File: src/rtl/sequence_detect_ctrl.sv
// sequence_detect_ctrl: sequenced serial-pattern detector with per-job config, match flags, saturating count
module sequence_detect_ctrl #(
   parameter int MAX_LEN = 8,
   parameter int CNT_W   = 8,
   parameter int FRAME_W = 8
) (
   input  logic               clk,
   input  logic               rst,
   input  logic               cfg_valid,
   output logic               cfg_ready,
   input  logic [MAX_LEN-1:0] cfg_pattern,
   input  logic [3:0]         cfg_len,
   input  logic               cfg_overlap,
   input  logic [FRAME_W-1:0] cfg_frame,
   input  logic               cfg_abort,
   input  logic               data_valid,
   input  logic               data,
   output logic               flag,
   output logic               busy,
   output logic               done,
   output logic [CNT_W-1:0]   match_cnt
);
   typedef enum logic [1:0] {IDLE, RUN, DONE} state_t;
   localparam logic [3:0] MAX_L = 4'(MAX_LEN);
   state_t             state_q, state_d;
   logic [MAX_LEN-1:0] pat_q, pat_d;
   logic [3:0]         len_q, len_d;
   logic               ovl_q, ovl_d;
   logic [FRAME_W-1:0] frame_q, frame_d;
   logic [MAX_LEN-2:0] hist_q, hist_d;
   logic [3:0]         fill_q, fill_d;
   logic [FRAME_W-1:0] bits_q, bits_d;
   logic [CNT_W-1:0]   cnt_q, cnt_d;
   logic               flag_q, flag_d;
   logic [MAX_LEN-1:0] hist_nx, mask;
   logic [3:0]         fill_nx;
   logic               hit;
   // match evaluation against the history as it will look after the incoming bit
   always_comb begin
      hist_nx = {hist_q, data};
      fill_nx = (fill_q == MAX_L) ? MAX_L : fill_q + 4'd1;
      mask    = ~({MAX_LEN{1'b1}} << len_q);
      hit     = (len_q != 4'd0) && (fill_nx >= len_q) && (((hist_nx ^ pat_q) & mask) == '0);
   end
   // job sequencing: accept config, scan frame bits, pulse done; abort wins over data
   always_comb begin
      state_d = state_q;
      pat_d   = pat_q;
      len_d   = len_q;
      ovl_d   = ovl_q;
      frame_d = frame_q;
      hist_d  = hist_q;
      fill_d  = fill_q;
      bits_d  = bits_q;
      cnt_d   = cnt_q;
      flag_d  = 1'b0;
      case (state_q)
         IDLE: if (cfg_valid) begin
            pat_d   = cfg_pattern;
            len_d   = (cfg_len > MAX_L) ? MAX_L : cfg_len;
            ovl_d   = cfg_overlap;
            frame_d = cfg_frame;
            hist_d  = '0;
            fill_d  = '0;
            bits_d  = '0;
            cnt_d   = '0;
            state_d = (cfg_frame == '0) ? DONE : RUN;
         end
         RUN: if (cfg_abort) begin
            state_d = IDLE;
         end else if (data_valid) begin
            hist_d  = hist_nx[MAX_LEN-2:0];
            fill_d  = (hit && !ovl_q) ? 4'd0 : fill_nx;
            bits_d  = bits_q + 1'b1;
            flag_d  = hit;
            cnt_d   = (hit && cnt_q != '1) ? cnt_q + 1'b1 : cnt_q;
            state_d = (bits_d == frame_q) ? DONE : RUN;
         end
         DONE: state_d = IDLE;
         default: state_d = IDLE;
      endcase
   end
   // state and datapath registers, cleared asynchronously
   always_ff @(posedge clk or negedge rst) begin
      if (!rst) begin
         state_q <= IDLE;
         pat_q   <= '0;
         len_q   <= '0;
         ovl_q   <= 1'b0;
         frame_q <= '0;
         hist_q  <= '0;
         fill_q  <= '0;
         bits_q  <= '0;
         cnt_q   <= '0;
         flag_q  <= 1'b0;
      end else begin
         state_q <= state_d;
         pat_q   <= pat_d;
         len_q   <= len_d;
         ovl_q   <= ovl_d;
         frame_q <= frame_d;
         hist_q  <= hist_d;
         fill_q  <= fill_d;
         bits_q  <= bits_d;
         cnt_q   <= cnt_d;
         flag_q  <= flag_d;
      end
   end
   assign cfg_ready = (state_q == IDLE);
   assign busy      = (state_q == RUN);
   assign done      = (state_q == DONE);
   assign flag      = flag_q;
   assign match_cnt = cnt_q;
endmodule

File: config.mk
export PLATFORM = asap7
export DESIGN_NAME = sequence_detect_ctrl
export DESIGN_NICKNAME = d
export VERILOG_FILES = /design/src/rtl/sequence_detect_ctrl.sv
export SDC_FILE = /design/constraint.sdc
export NUM_CORES = 1
export LEC_CHECK = 0
export ABC_AREA = 1
export BUFFER_PORTS_ARGS = -buffer_cell BUFx4_ASAP7_75t_R
export CORE_ASPECT_RATIO = 1.2
export CORE_MARGIN = 2
export CORE_UTILIZATION = 65
export CORNER = TC
export DETAILED_ROUTE_END_ITERATION = 6
export PLACE_DENSITY = 0.95
export SLEW_MARGIN = 20
export SYNTH_ARGS = -nofsm -noshare
export SYNTH_HDL_FRONTEND = slang
export SYNTH_SLANG_ARGS = --single-unit
File: constraint.sdc
# times in ps, capacitances in fF
create_clock -name clk -period 835 [get_ports clk]
set_input_delay 125.25 -clock clk [delete_from_list [all_inputs] [get_ports clk]]
set_output_delay 125.25 -clock clk [all_outputs]
set_load 2 [all_outputs]
==> summary.md, run 1 <==
| Metric | Value |
|---|---|
| Crit Path Category | `flop to flop` |
| # placed instances | `between 500 and 600` |
| Post-CTS Setup Bufs | `0` |
| Global-route wire length before repair | `1529 um` |
| Hold slack | `~69 ps` |
| Post-CTS Resized | `0` |
| CP Launch Point | `state_q[1]` |
| Grt ovf | `0` |
| GRT Util Overall | `6.636%` |
| N_diodes | `0` |
| Syn_area_per_cell | `roughly 0.13 um2` |
| Netlist cell types | `36` |
| Worst Path Buf+Inv | `2` |
| Max incr delay on CP | `slightly below 90 ps` |
| Fraction of layout cells with a size suffix above 1 | `approximately 22%` |
| Routed len/inst | `between 1.5 and 2 um` |
| Die Wd | `12.27 um` |
| Layout Cells excl Fill | `550` |
| CTS tree | `built` |
| CP endpoint kind | `flop` |
| Synth-to-Final Area Change | `14.01%` |
| Die area | `between 150 and 200 um2` |
| Cells along the critical path | `AND3x1 -> BUFx3 -> NOR2x2 -> INVx5 -> AND3x4 -> NAND2x1 -> OAI22x1` |
| Util after Layout | `approximately 76%` |
| Relative slew slack | `a little under 60%` |
| Max-cap violations | `0` |
| Multi-input gate area | `~29 um2` |
| Delay-heaviest family, CP | `simple AND/OR/NAND/NOR gates` |
| Synth Instances | `around 400` |
| Vias | `between 3000 and 4000` |
| Core area | `roughly 80 um2` |
| Largest net degree at the start of global routing | `52` |
| Vias in the first global route | `around 3400` |
| Slew Viols, Final | `0` |
| Cts bufs inserted | `5` |
| Initial drt markers | `roughly 120` |
| Max Clock Freq | `roughly 2600 MHz` |
| # setup viols final | `0` |
| Min-delay src | `match_cnt[3]` |
| Min-Delay Path Class | `flop to flop` |
| Dpl ws | `between 300 and 400 ps` |
| Post-route DRC | `0` |
| CP max FO | `36` |
| Vias per Instance | `approximately 6.4` |
| Setup_tns | `0 ps` |
| Final Hold Fails | `0` |
| WL final | `between 900 and 1000 um` |
| Final ANT Viol Nets | `0` |
| Pwr/cell area | `5967 nW/um2` |
| Sequential cell area | `just under 20 um2` |
| Mapped Area | `between 50 and 60 um2` |
| Hold Buf Count CTS | `0` |
| Die H | `around 14 um` |
| Clk slew on worst S/H paths | `52 ps` |
| Post-DP HPWL | `about 730 um` |
| Yosys warnings | `1` |
| H-Tree Depth | `2` |
| DR pass1 iterations | `4` |
| Root buf cell | `BUFx2` |
| Leak pwr | `41.13 nW` |
| Crit path arrival time | `433 ps` |
| Critical-path top delay cell | `DFFASRHQNx1` |
| Tightest Pin Transition | `around 130 ps` |
| Fillers | `about 390` |
| PortBufs | `38` |
| Initial Util | `between 60% and 70%` |
| Startpoint Class | `flop` |
| Num ports | `39` |
| Required time worst endpoint | `878 ps` |
| Register area share after synthesis | `approximately 36%` |
| Final setup margin | `between 400 and 500 ps` |
| Commonest non-fill, non-tap cells in the layout | `INVx1 (57), NOR2x1 (57), DFFASRHQNx1 (51), TIEHIx1 (51), NAND2x1 (39)` |
| FF-to-FF Start | `state_q[1]` |
| RSZ-0062 raised after global routing | `false` |
| Clock Tree Buf Depth | `2` |
| #FFs+latches synth | `51` |
| Clk_skew | `about 9.2 ps` |
| Worst IR drop on VDD | `around 1.9 mV` |
| Placement Rows | `36` |
| RePlAce Congestion | `0.5896` |
| Final Critical Period | `between 300 and 400 ps` |
| Clock Latency Late Sink | `about 62 ps` |
| Sink Count | `51` |
| Final #Nets | `just over 500` |
| Fin crit share | `46.64%` |
| Status | `completed` |
[path summary, 6_finish.rpt]
path / to / cells after the start / slack, ps
min: match_cnt[3] / 3 / 69
max: fill_q[3] / 7 / 446
min in group asynchronous: len_q[2] / 1 / 73
max in group asynchronous: bits_q[2] / 1 / 720
max reg2reg: fill_q[3] / 7 / 446
min reg2reg: match_cnt[3] / 3 / 69
[cell families (layout without fill, tap and decap cells)]
family / Yosys count / after routing / synth area share, %
flops: 51 / 51 / 36.22
simple gates: 146 / 146 / 28.19
buf+inv: 82 / 114 / 9.041
xor+xnor: 20 / 20 / 6.037
other cells: 1 / 51 / 0.08194
compound gates: 96 / 96 / 20.43
[state kept, by name (all words and copies together), names as in the netlist]
name       count
bits_q         8
fill_q         4
flag           1
frame_q        8
hist_q         7
len_q          4
match_cnt      8
ovl_q          1
pat_q          8
state_q        2
[per-layer routing]
| layer | vias to the layer above | global-route usage [%] | routed length [um] |
|---|---|---|---|
| M1 | 1370 | - | - |
| M2 | 1920 | 13.57 | 304 |
| M3 | 190 | 14.81 | 496 |
| M4 | 24 | 1.543 | 73 |
| M5 | 0 | 2.078 | 32 |
| M6 | 0 | 0 | 0 |
| M7 | - | 0 | 0 |
[synth_stat cells]
library cell,number,area share [%]
AND2x2,6,0.98
AND3x1,10,1.6
AND3x4,1,0.38
AO21x1,20,3.3
AO22x1,8,2.0
AO22x2,4,1.1
AO32x1,6,1.3
AOI21x1,20,4.4
AOI22x1,1,0.27
BUFx12f,1,0.49
BUFx2,5,0.68
BUFx3,5,0.82
BUFx4f,1,0.22
BUFx6f,3,0.82
DFFASRHQNx1,51,36
INVx1,57,4.7
INVx2,8,0.87
INVx5,1,0.19
INVx8,1,0.27
NAND2x1,39,6.4
NAND2x2,9,2.5
NAND3x1,15,4.5
NAND3x2,1,0.55
NOR2x1,57,9.3
NOR2x2,3,0.82
NOR3x1,2,0.60
OA21x2,6,1.1
OAI21x1,27,5.9
OAI22x1,4,1.1
OR2x2,1,0.16
OR3x1,1,0.16
OR4x1,1,0.19
TIEHIx1,1,0.082
XNOR2x2,5,1.5
XOR2x1,1,0.33
XOR2x2,14,4.2
[power breakdown]
part / internal (W) / leakage (nW) / switching [W] / total [W]
combinational: 0.0000868 / 32.5 / 0.000120 / 0.000207
sequential: 0.0000878 / 7.95 / 0.0000342 / 0.000122
clock: 0.00000830 / 0.662 / 0.0000259 / 0.0000342
[cell type report]
| cell class | instances | area share (%) |
|---|---|---|
| clock inverter | 3 | 0.7906 |
| clock buffer | 5 | 0.5989 |
| tie | 51 | 3.666 |
| multi-input combinational | 262 | 47.94 |
| inverter | 67 | 5.271 |
| timing repair buffer | 39 | 6.517 |
| sequential | 51 | 31.77 |
| tap | 72 | 3.450 |
[tightest hold or removal path: stages, from the launching register on]
cell	delay, ps
DFFASRHQNx1	64
INVx2	12
OAI21x1	10
NAND2x2	8
[per-stage QoR]
step	total power, W	instance area, um2
after global routing	0.0003788	60.86
after CTS	0.0003642	60.86
after detailed placement	0.0003316	60.01
after floorplan	0.0003148	55.56
after global placement	0.0003268	60.01
final	0.0003631	60.86
No activity file was read; power rests on OpenSTA's default activity.
==> run 2: changes to the inputs <==
CORE_UTILIZATION = 54   (was 65)
PLACE_DENSITY = 0.9   (was 0.95)
clock period = 325 ps   (was 835 ps; I/O delays follow)
==> run 2 against run 1 <==
Sequential share of layout area decreased by 2.0 points. Clock-buffer cell count unchanged. Clock power increased to 2.7 times the previous value. Utilization decreased by 7.8 points. Clock skew decreased by 1.4 ps. Critical path depth increased by 6. Sequential cell count unchanged. Register-to-register slack got worse by 440 ps. Largest power group unchanged.
==> summary.md, run 2 (synthesis results as in run 1) <==
| Metric | Value |
|---|---|
| Status | `completed (unchanged)` |
| Max incr delay on CP | `80 ps (was 89 ps)` |
| Clock Tree Buf Depth | `2 (unchanged)` |
| Util after Layout | `68.43% (was 76.28%)` |
| M3 WL | `501 um (was 496 um)` |
| GRT Util Overall | `5.933% (was 6.636%)` |
| Final setup margin | `2.065 ps (was 445.5 ps)` |
| Die H | `14.89 um (was 13.93 um)` |
| Post-route DRC | `0 (unchanged)` |
| H-Tree Depth | `2 (unchanged)` |
| Worst IR drop on VDD | `5.289 mV (was 1.872 mV)` |
| Gr busiest metal | `M3 (unchanged)` |
| Setup_tns | `0 ps (unchanged)` |
| Grt ovf | `0 (unchanged)` |
| Final Hold Fails | `0 (unchanged)` |
| M3 Use GR | `12.53% (was 14.81%)` |
| M2 Track Usage GR | `12.50% (was 13.57%)` |
| Min-Delay Path Class | `input pin to flop (was flop to flop)` |
| # setup viols final | `0 (unchanged)` |
| Core area | `94.96 um2 (was 79.78 um2)` |
| Root buf cell | `BUFx2 (unchanged)` |
| Tightest Pin Transition | `140.2 ps (was 131.8 ps)` |
| Clock Latency Late Sink | `63 ps (was 62 ps)` |
| Initial Util | `56.21% (was 66.90%)` |
| N_diodes | `0 (unchanged)` |
| Num ports | `39 (unchanged)` |
| Combinational fraction of design power | `62.1% (was 57.0%)` |
| DR pass1 iterations | `2 (was 4)` |
| Vias per Instance | `6.045 (was 6.371)` |
| RSZ-0062 raised after global routing | `true (was false)` |
| CP endpoint kind | `flop (unchanged)` |
| Final ANT Viol Nets | `0 (unchanged)` |
| Commonest non-fill, non-tap cells in the layout | `NOR2x1 (57), INVx1 (55), DFFASRHQNx1 (51), TIEHIx1 (51), NAND2x1 (39) (was INVx1 (57), NOR2x1 (57), DFFASRHQNx1 (51), TIEHIx1 (51), NAND2x1 (39))` |
| Cells along the critical path | `BUFx3 -> AOI21x1 -> NOR2x1 -> NOR2x1 -> NOR2x1 -> INVx2 -> NOR2x1 -> NAND2x1 -> NOR3x1 -> AOI21x1 -> BUFx6f -> OAI21x1 -> NAND2x2 (was AND3x1 -> BUFx3 -> NOR2x2 -> INVx5 -> AND3x4 -> NAND2x1 -> OAI22x1)` |
| Max-cap violations | `0 (unchanged)` |
| Clk_skew | `7.854 ps (was 9.216 ps)` |
| Fraction of layout cells with a size suffix above 1 | `29.58% (was 22.38%)` |
| RePlAce Congestion | `0.5452 (was 0.5896)` |
| Dpl ws | `-11.86 ps (was 389.0 ps)` |
| Post-DP HPWL | `735.6 um (was 728.9 um)` |
| Leak pwr | `47.67 nW (was 41.13 nW)` |
| Sink Count | `51 (unchanged)` |
| Top cell by count, worst path | `NOR2x1` |
| M4 Use GR | `1.478% (was 1.543%)` |
| Fin crit share | `99.36% (was 46.64%)` |
| WL final | `936 um (was 907 um)` |
| CP max FO | `8 (was 36)` |
| Initial drt markers | `34 (was 117)` |
| Pwr Total | `0.001009 W (was 0.0003631 W)` |
| Largest net degree at the start of global routing | `52 (unchanged)` |
| Cts bufs inserted | `5 (unchanged)` |
| Crit Path Category | `flop to flop (unchanged)` |
| Cell Int Power | `0.0005261 W (was 0.0001829 W)` |
| Required time worst endpoint | `371 ps (was 878 ps)` |
| CTS tree | `built (unchanged)` |
| Routed len/inst | `1.555 um (was 1.649 um)` |
| Switching pwr | `0.0004826 W (was 0.0001802 W)` |
| Clk slew on worst S/H paths | `55 ps (was 52 ps)` |
| Max Clock Freq | `3097 MHz (was 2568 MHz)` |
| Pwr/cell area | `15520 nW/um2 (was 5967 nW/um2)` |
| Wl on M2 | `316 um (was 304 um)` |
| Relative slew slack | `56.19% (was 58.82%)` |
| WL M4 | `74 um (was 73 um)` |
| Placement Rows | `39 (was 36)` |
| Slew Viols, Final | `0 (unchanged)` |
| Crit path arrival time | `369 ps (was 433 ps)` |
| Synth-to-Final Area Change | `21.74% (was 14.01%)` |
| PortBufs | `38 (unchanged)` |
| Final #Nets | `550 (was 504)` |
| Vias | `3639 (was 3504)` |
| Clock Power Share | `9.1% (was 9.4%)` |
| Die area | `194.7 um2 (was 170.9 um2)` |
| Startpoint Class | `flop (unchanged)` |
| Global-route wire length before repair | `1548 um (was 1529 um)` |
| Critical-path top delay cell | `DFFASRHQNx1 (unchanged)` |
| Final Critical Period | `322.9 ps (was 389.5 ps)` |
| Switching part of the total | `47.84% (was 49.61%)` |
| Die Wd | `13.08 um (was 12.27 um)` |
| Most common cell after layout, fill and taps aside | `NOR2x1` |
| Flop pwr share | `28.8% (was 33.6%)` |
| FF-to-FF setup slack | `2 ps (was 446 ps)` |
| Vias in the first global route | `3389 (was 3378)` |
-- run 2: repair_timing --
item                                   in CTS  in global routing
hold buffers                                0                 14
setup buffers                               2                  9
pin swaps                                   1                 20
setup endpoints to repair                   8                 10
endpoints found under the hold margin       0                 22
resized for setup                           0                  2
-- run 2: final cells by class --
type	instances	area, um2
clock buffers	5	0.3645
clock inverters	3	0.3499
fillers	485	29.98
inverters	67	3.237
multi-input cells	262	29.17
flip-flops and latches	51	19.33
well taps	78	2.274
tie cells	51	2.231
repair buffers	85	8.019
-- run 2: through the flow --
step / hold WS [ps] / std cells / area (um2)
3_5_place_dp: 72.78 / 569 / 62.20
6_report: 4.097 / 602 / 64.98
2_1_floorplan: 27.59 / 446 / 55.56
5_1_grt: 0.08302 / 602 / 64.98
3_3_place_gp: 70.74 / 569 / 62.20
4_1_cts: 0.3498 / 579 / 63.15
-- run 2: per-layer routing --
layer	vias up	share of wire (%)
M1	1461	-
M6	0	0
M2	1958	34
M5	0	4.6
M4	25	7.9
M3	195	54
M7	-	0
-- run 2: worst paths after layout --
check                               end      startpoint  cells after the start
min in group asynchronous      len_q[0]             rst                      2
min                            pat_q[5]  cfg_pattern[5]                      2
min reg2reg                match_cnt[5]    match_cnt[5]                      3
max                        match_cnt[0]        len_q[2]                     13
max reg2reg                match_cnt[0]        len_q[2]                     13
max in group asynchronous     bits_q[2]             rst                      2
-- run 2: power by group through the flow --
stage | Clock [W] | Sequential [W] | Combinational (W)
floorplan | 0 | 0.000280 | 0.000528
detailed placement | 0 | 0.000297 | 0.000599
finish | 0.0000920 | 0.000290 | 0.000627
global placement | 0 | 0.000296 | 0.000587
global route | 0.0000980 | 0.000294 | 0.000657
CTS | 0.0000934 | 0.000291 | 0.000608
-- run 2: critical path, delay by kind of cell, from the launching register on --
kind            cells  cell delay (ps)
compound gates      3               47
buf+inv             3               67
flops               1               80
simple gates        7              108
==> run 3: changes to the inputs <==
CORE_UTILIZATION = 56   (was 54)
CTS_BUF_LIST = BUFx4_ASAP7_75t_R   (was default)
PLACE_DENSITY = 0.93   (was 0.9)
SETUP_SLACK_MARGIN = 10.0   (was default)
==> run 3 against run 2 <==
Maximum frequency is 0.84% higher. Hold slack worse by 3.3 ps. Non-clock buffer count decreased by 17. Critical path type unchanged. Highest routed layer unchanged.
==> summary.md, run 3 (synthesis results as in run 1) <==
| Metric | Value |
|---|---|
| Status | `completed (unchanged)` |
| Clk slew on worst S/H paths | `32 ps (was 55 ps)` |
| Vias | `3582 (was 3639)` |
| GRT Util Overall | `6.196% (was 5.933%)` |
| Vias in the first global route | `3382 (was 3389)` |
| Die H | `14.69 um (was 14.89 um)` |
| Commonest non-fill, non-tap cells in the layout | `NOR2x1 (57), INVx1 (56), DFFASRHQNx1 (51), TIEHIx1 (51), BUFx4 (43) (was NOR2x1 (57), INVx1 (55), DFFASRHQNx1 (51), TIEHIx1 (51), NAND2x1 (39))` |
| Placed cell area | `62.14 um2 (was 62.20 um2)` |
| Crit path arrival time | `363 ps (was 369 ps)` |
| Root buf cell | `BUFx4 (was BUFx2)` |
| Hold Buf Count CTS | `0 (unchanged)` |
| RePlAce Congestion | `0.5368 (was 0.5452)` |
| CP endpoint kind | `flop (unchanged)` |
| CTS tree | `built (unchanged)` |
| Final Hold Fails | `0 (unchanged)` |
| Multi-input gate area | `29.17 um2 (unchanged)` |
| Die area | `189.7 um2 (was 194.7 um2)` |
| Most common cell after layout, fill and taps aside | `NOR2x1 (unchanged)` |
| N_diodes | `0 (unchanged)` |
| Util after Layout | `68.65% (was 68.43%)` |
| Max-cap violations | `0 (unchanged)` |
| Grt ovf | `0 (unchanged)` |
| Cts bufs inserted | `5 (unchanged)` |
| Sequential cell area | `19.33 um2 (unchanged)` |
| Core area | `93.25 um2 (was 94.96 um2)` |
| Die Wd | `12.91 um (was 13.08 um)` |
| Num ports | `39 (unchanged)` |
| # setup viols final | `0 (unchanged)` |
| Slew Viols, Final | `0 (unchanged)` |
| Setup_tns | `0 ps (unchanged)` |
| Dpl ws | `-9.871 ps (was -11.86 ps)` |
| Fin crit share | `98.54% (was 99.36%)` |
| Pwr/cell area | `15930 nW/um2 (was 15520 nW/um2)` |
| Cells on worst reg2reg path | `10 (was 13)` |
| Switching part of the total | `47.35% (was 47.84%)` |
| Max Clock Freq | `3123 MHz (was 3097 MHz)` |
| Largest net degree at the start of global routing | `52 (unchanged)` |
| Fillers | `459 (was 485)` |
| Final Critical Period | `320.3 ps (was 322.9 ps)` |
| Initial drt markers | `115 (was 34)` |
| Fraction of layout cells with a size suffix above 1 | `27.02% (was 29.58%)` |
| Min-Delay Path Class | `input pin to async pin (was input pin to flop)` |
| CP max FO | `5 (was 8)` |
| Final ANT Viol Nets | `0 (unchanged)` |
| H-Tree Depth | `2 (unchanged)` |
| Worst IR drop on VDD | `5.845 mV (was 5.289 mV)` |
| Post-DP HPWL | `732.2 um (was 735.6 um)` |
| Required time worst endpoint | `368 ps (was 371 ps)` |
| Leak pwr | `46.27 nW (was 47.67 nW)` |
| Clock Power Share | `10.0% (was 9.1%)` |
| Clock Tree Buf Depth | `2 (unchanged)` |
| Routed len/inst | `1.588 um (was 1.555 um)` |
| Vias per Instance | `6.123 (was 6.045)` |
| Sink Count | `51 (unchanged)` |
| Final #Nets | `533 (was 550)` |
| Tightest Pin Transition | `136.6 ps (was 140.2 ps)` |
| Post-route DRC | `0 (unchanged)` |
| Synth-to-Final Area Change | `19.94% (was 21.74%)` |
| Relative slew slack | `57.31% (was 56.19%)` |
| Initial Util | `57.24% (was 56.21%)` |
| PortBufs | `38 (unchanged)` |
| Flop pwr share | `28.4% (was 28.8%)` |
| Global-route wire length before repair | `1566 um (was 1548 um)` |
| RSZ-0062 raised after global routing | `true (unchanged)` |
| Final setup margin | `4.748 ps (was 2.065 ps)` |
| Fin area | `64.02 um2 (was 64.98 um2)` |
| DR pass1 iterations | `3 (was 2)` |
| Placement Rows | `39 (unchanged)` |
| Startpoint Class | `flop (unchanged)` |
| Crit Path Category | `flop to flop (unchanged)` |
| Switching pwr | `0.0004827 W (was 0.0004826 W)` |
| Clk_skew | `4.615 ps (was 7.854 ps)` |
| Clock Latency Late Sink | `60 ps (was 63 ps)` |
| WL final | `929 um (was 936 um)` |
| Combinational fraction of design power | `61.5% (was 62.1%)` |
| Cell Int Power | `0.0005368 W (was 0.0005261 W)` |
## run 3: changes by cell type in the layout (fill, tap and decap cells not counted), sizes merged
cell,change
INV,-1
BUF,-17
CKINVDC,+1
## run 3: metal layers
metal / global-route usage (%) / share of wire [%] / wire, um / up-vias
M1: - / - / - / 1427
M2: 12.93 / 34 / 314 / 1938
M3: 13.55 / 53 / 495 / 191
M4: 1.646 / 9.1 / 85 / 26
M5: 1.871 / 3.7 / 34 / 0
M6: 0 / 0 / 0 / 0
M7: 0 / 0 / 0 / -
## run 3: what timing repair did
action,4_1_cts,5_1_grt
gates cloned,0,0
pin swaps,2,10
resized for setup,0,2
setup endpoints to repair,9,10
endpoints found under the hold margin,0,0
setup buffers,6,2
## run 3: final timing paths
path,start,end,slack [ps]
hold reg to reg,match_cnt[3],match_cnt[3],69
hold / removal,rst,fill_q[2],0.8
max in group asynchronous,rst,state_q[0],280
setup reg to reg,fill_q[0],match_cnt[1],5
setup / recovery,fill_q[0],match_cnt[1],5
min in group clk,cfg_len[1],len_q[1],10
## run 3: final cells by class
type                            count  area share, %
Tap cell                           78          3.553
Inverter                           67          5.033
Clock inverter                      3         0.8426
Timing Repair Buffer               68          10.52
Tie cell                           51          3.484
Multi-Input combinational cell    262          45.57
Clock buffer                        5         0.7971
Sequential cell                    51          30.20
## run 3: power by group through the flow
stage / clock (W) / sequential [W] / combinational (W)
after CTS: 0.000104 / 0.000289 / 0.000619
after global routing: 0.000110 / 0.000294 / 0.000657
after global placement: 0 / 0.000295 / 0.000585
final: 0.000102 / 0.000290 / 0.000627
after floorplan: 0 / 0.000280 / 0.000528
after detailed placement: 0 / 0.000296 / 0.000598
## run 3: metrics by stage
stage	total power, W	cells	hold slack, ps
6_report	0.001020	585	0.7812
3_5_place_dp	0.0008937	569	72.33
3_3_place_gp	0.0008800	569	70.93
2_1_floorplan	0.0008087	446	27.59
4_1_cts	0.001013	583	5.980
5_1_grt	0.001061	585	2.757
## run 3: critical path, cell delays in order (launching register included)
cell,delay [ps]
DFFASRHQNx1,85
NOR2x2,24
NAND2x2,17
XOR2x1,33
NOR2x1,22
AOI21x1,22
NOR3x1,21
AOI21x1,20
BUFx3,27
OAI21x1,15
NAND2x2,15
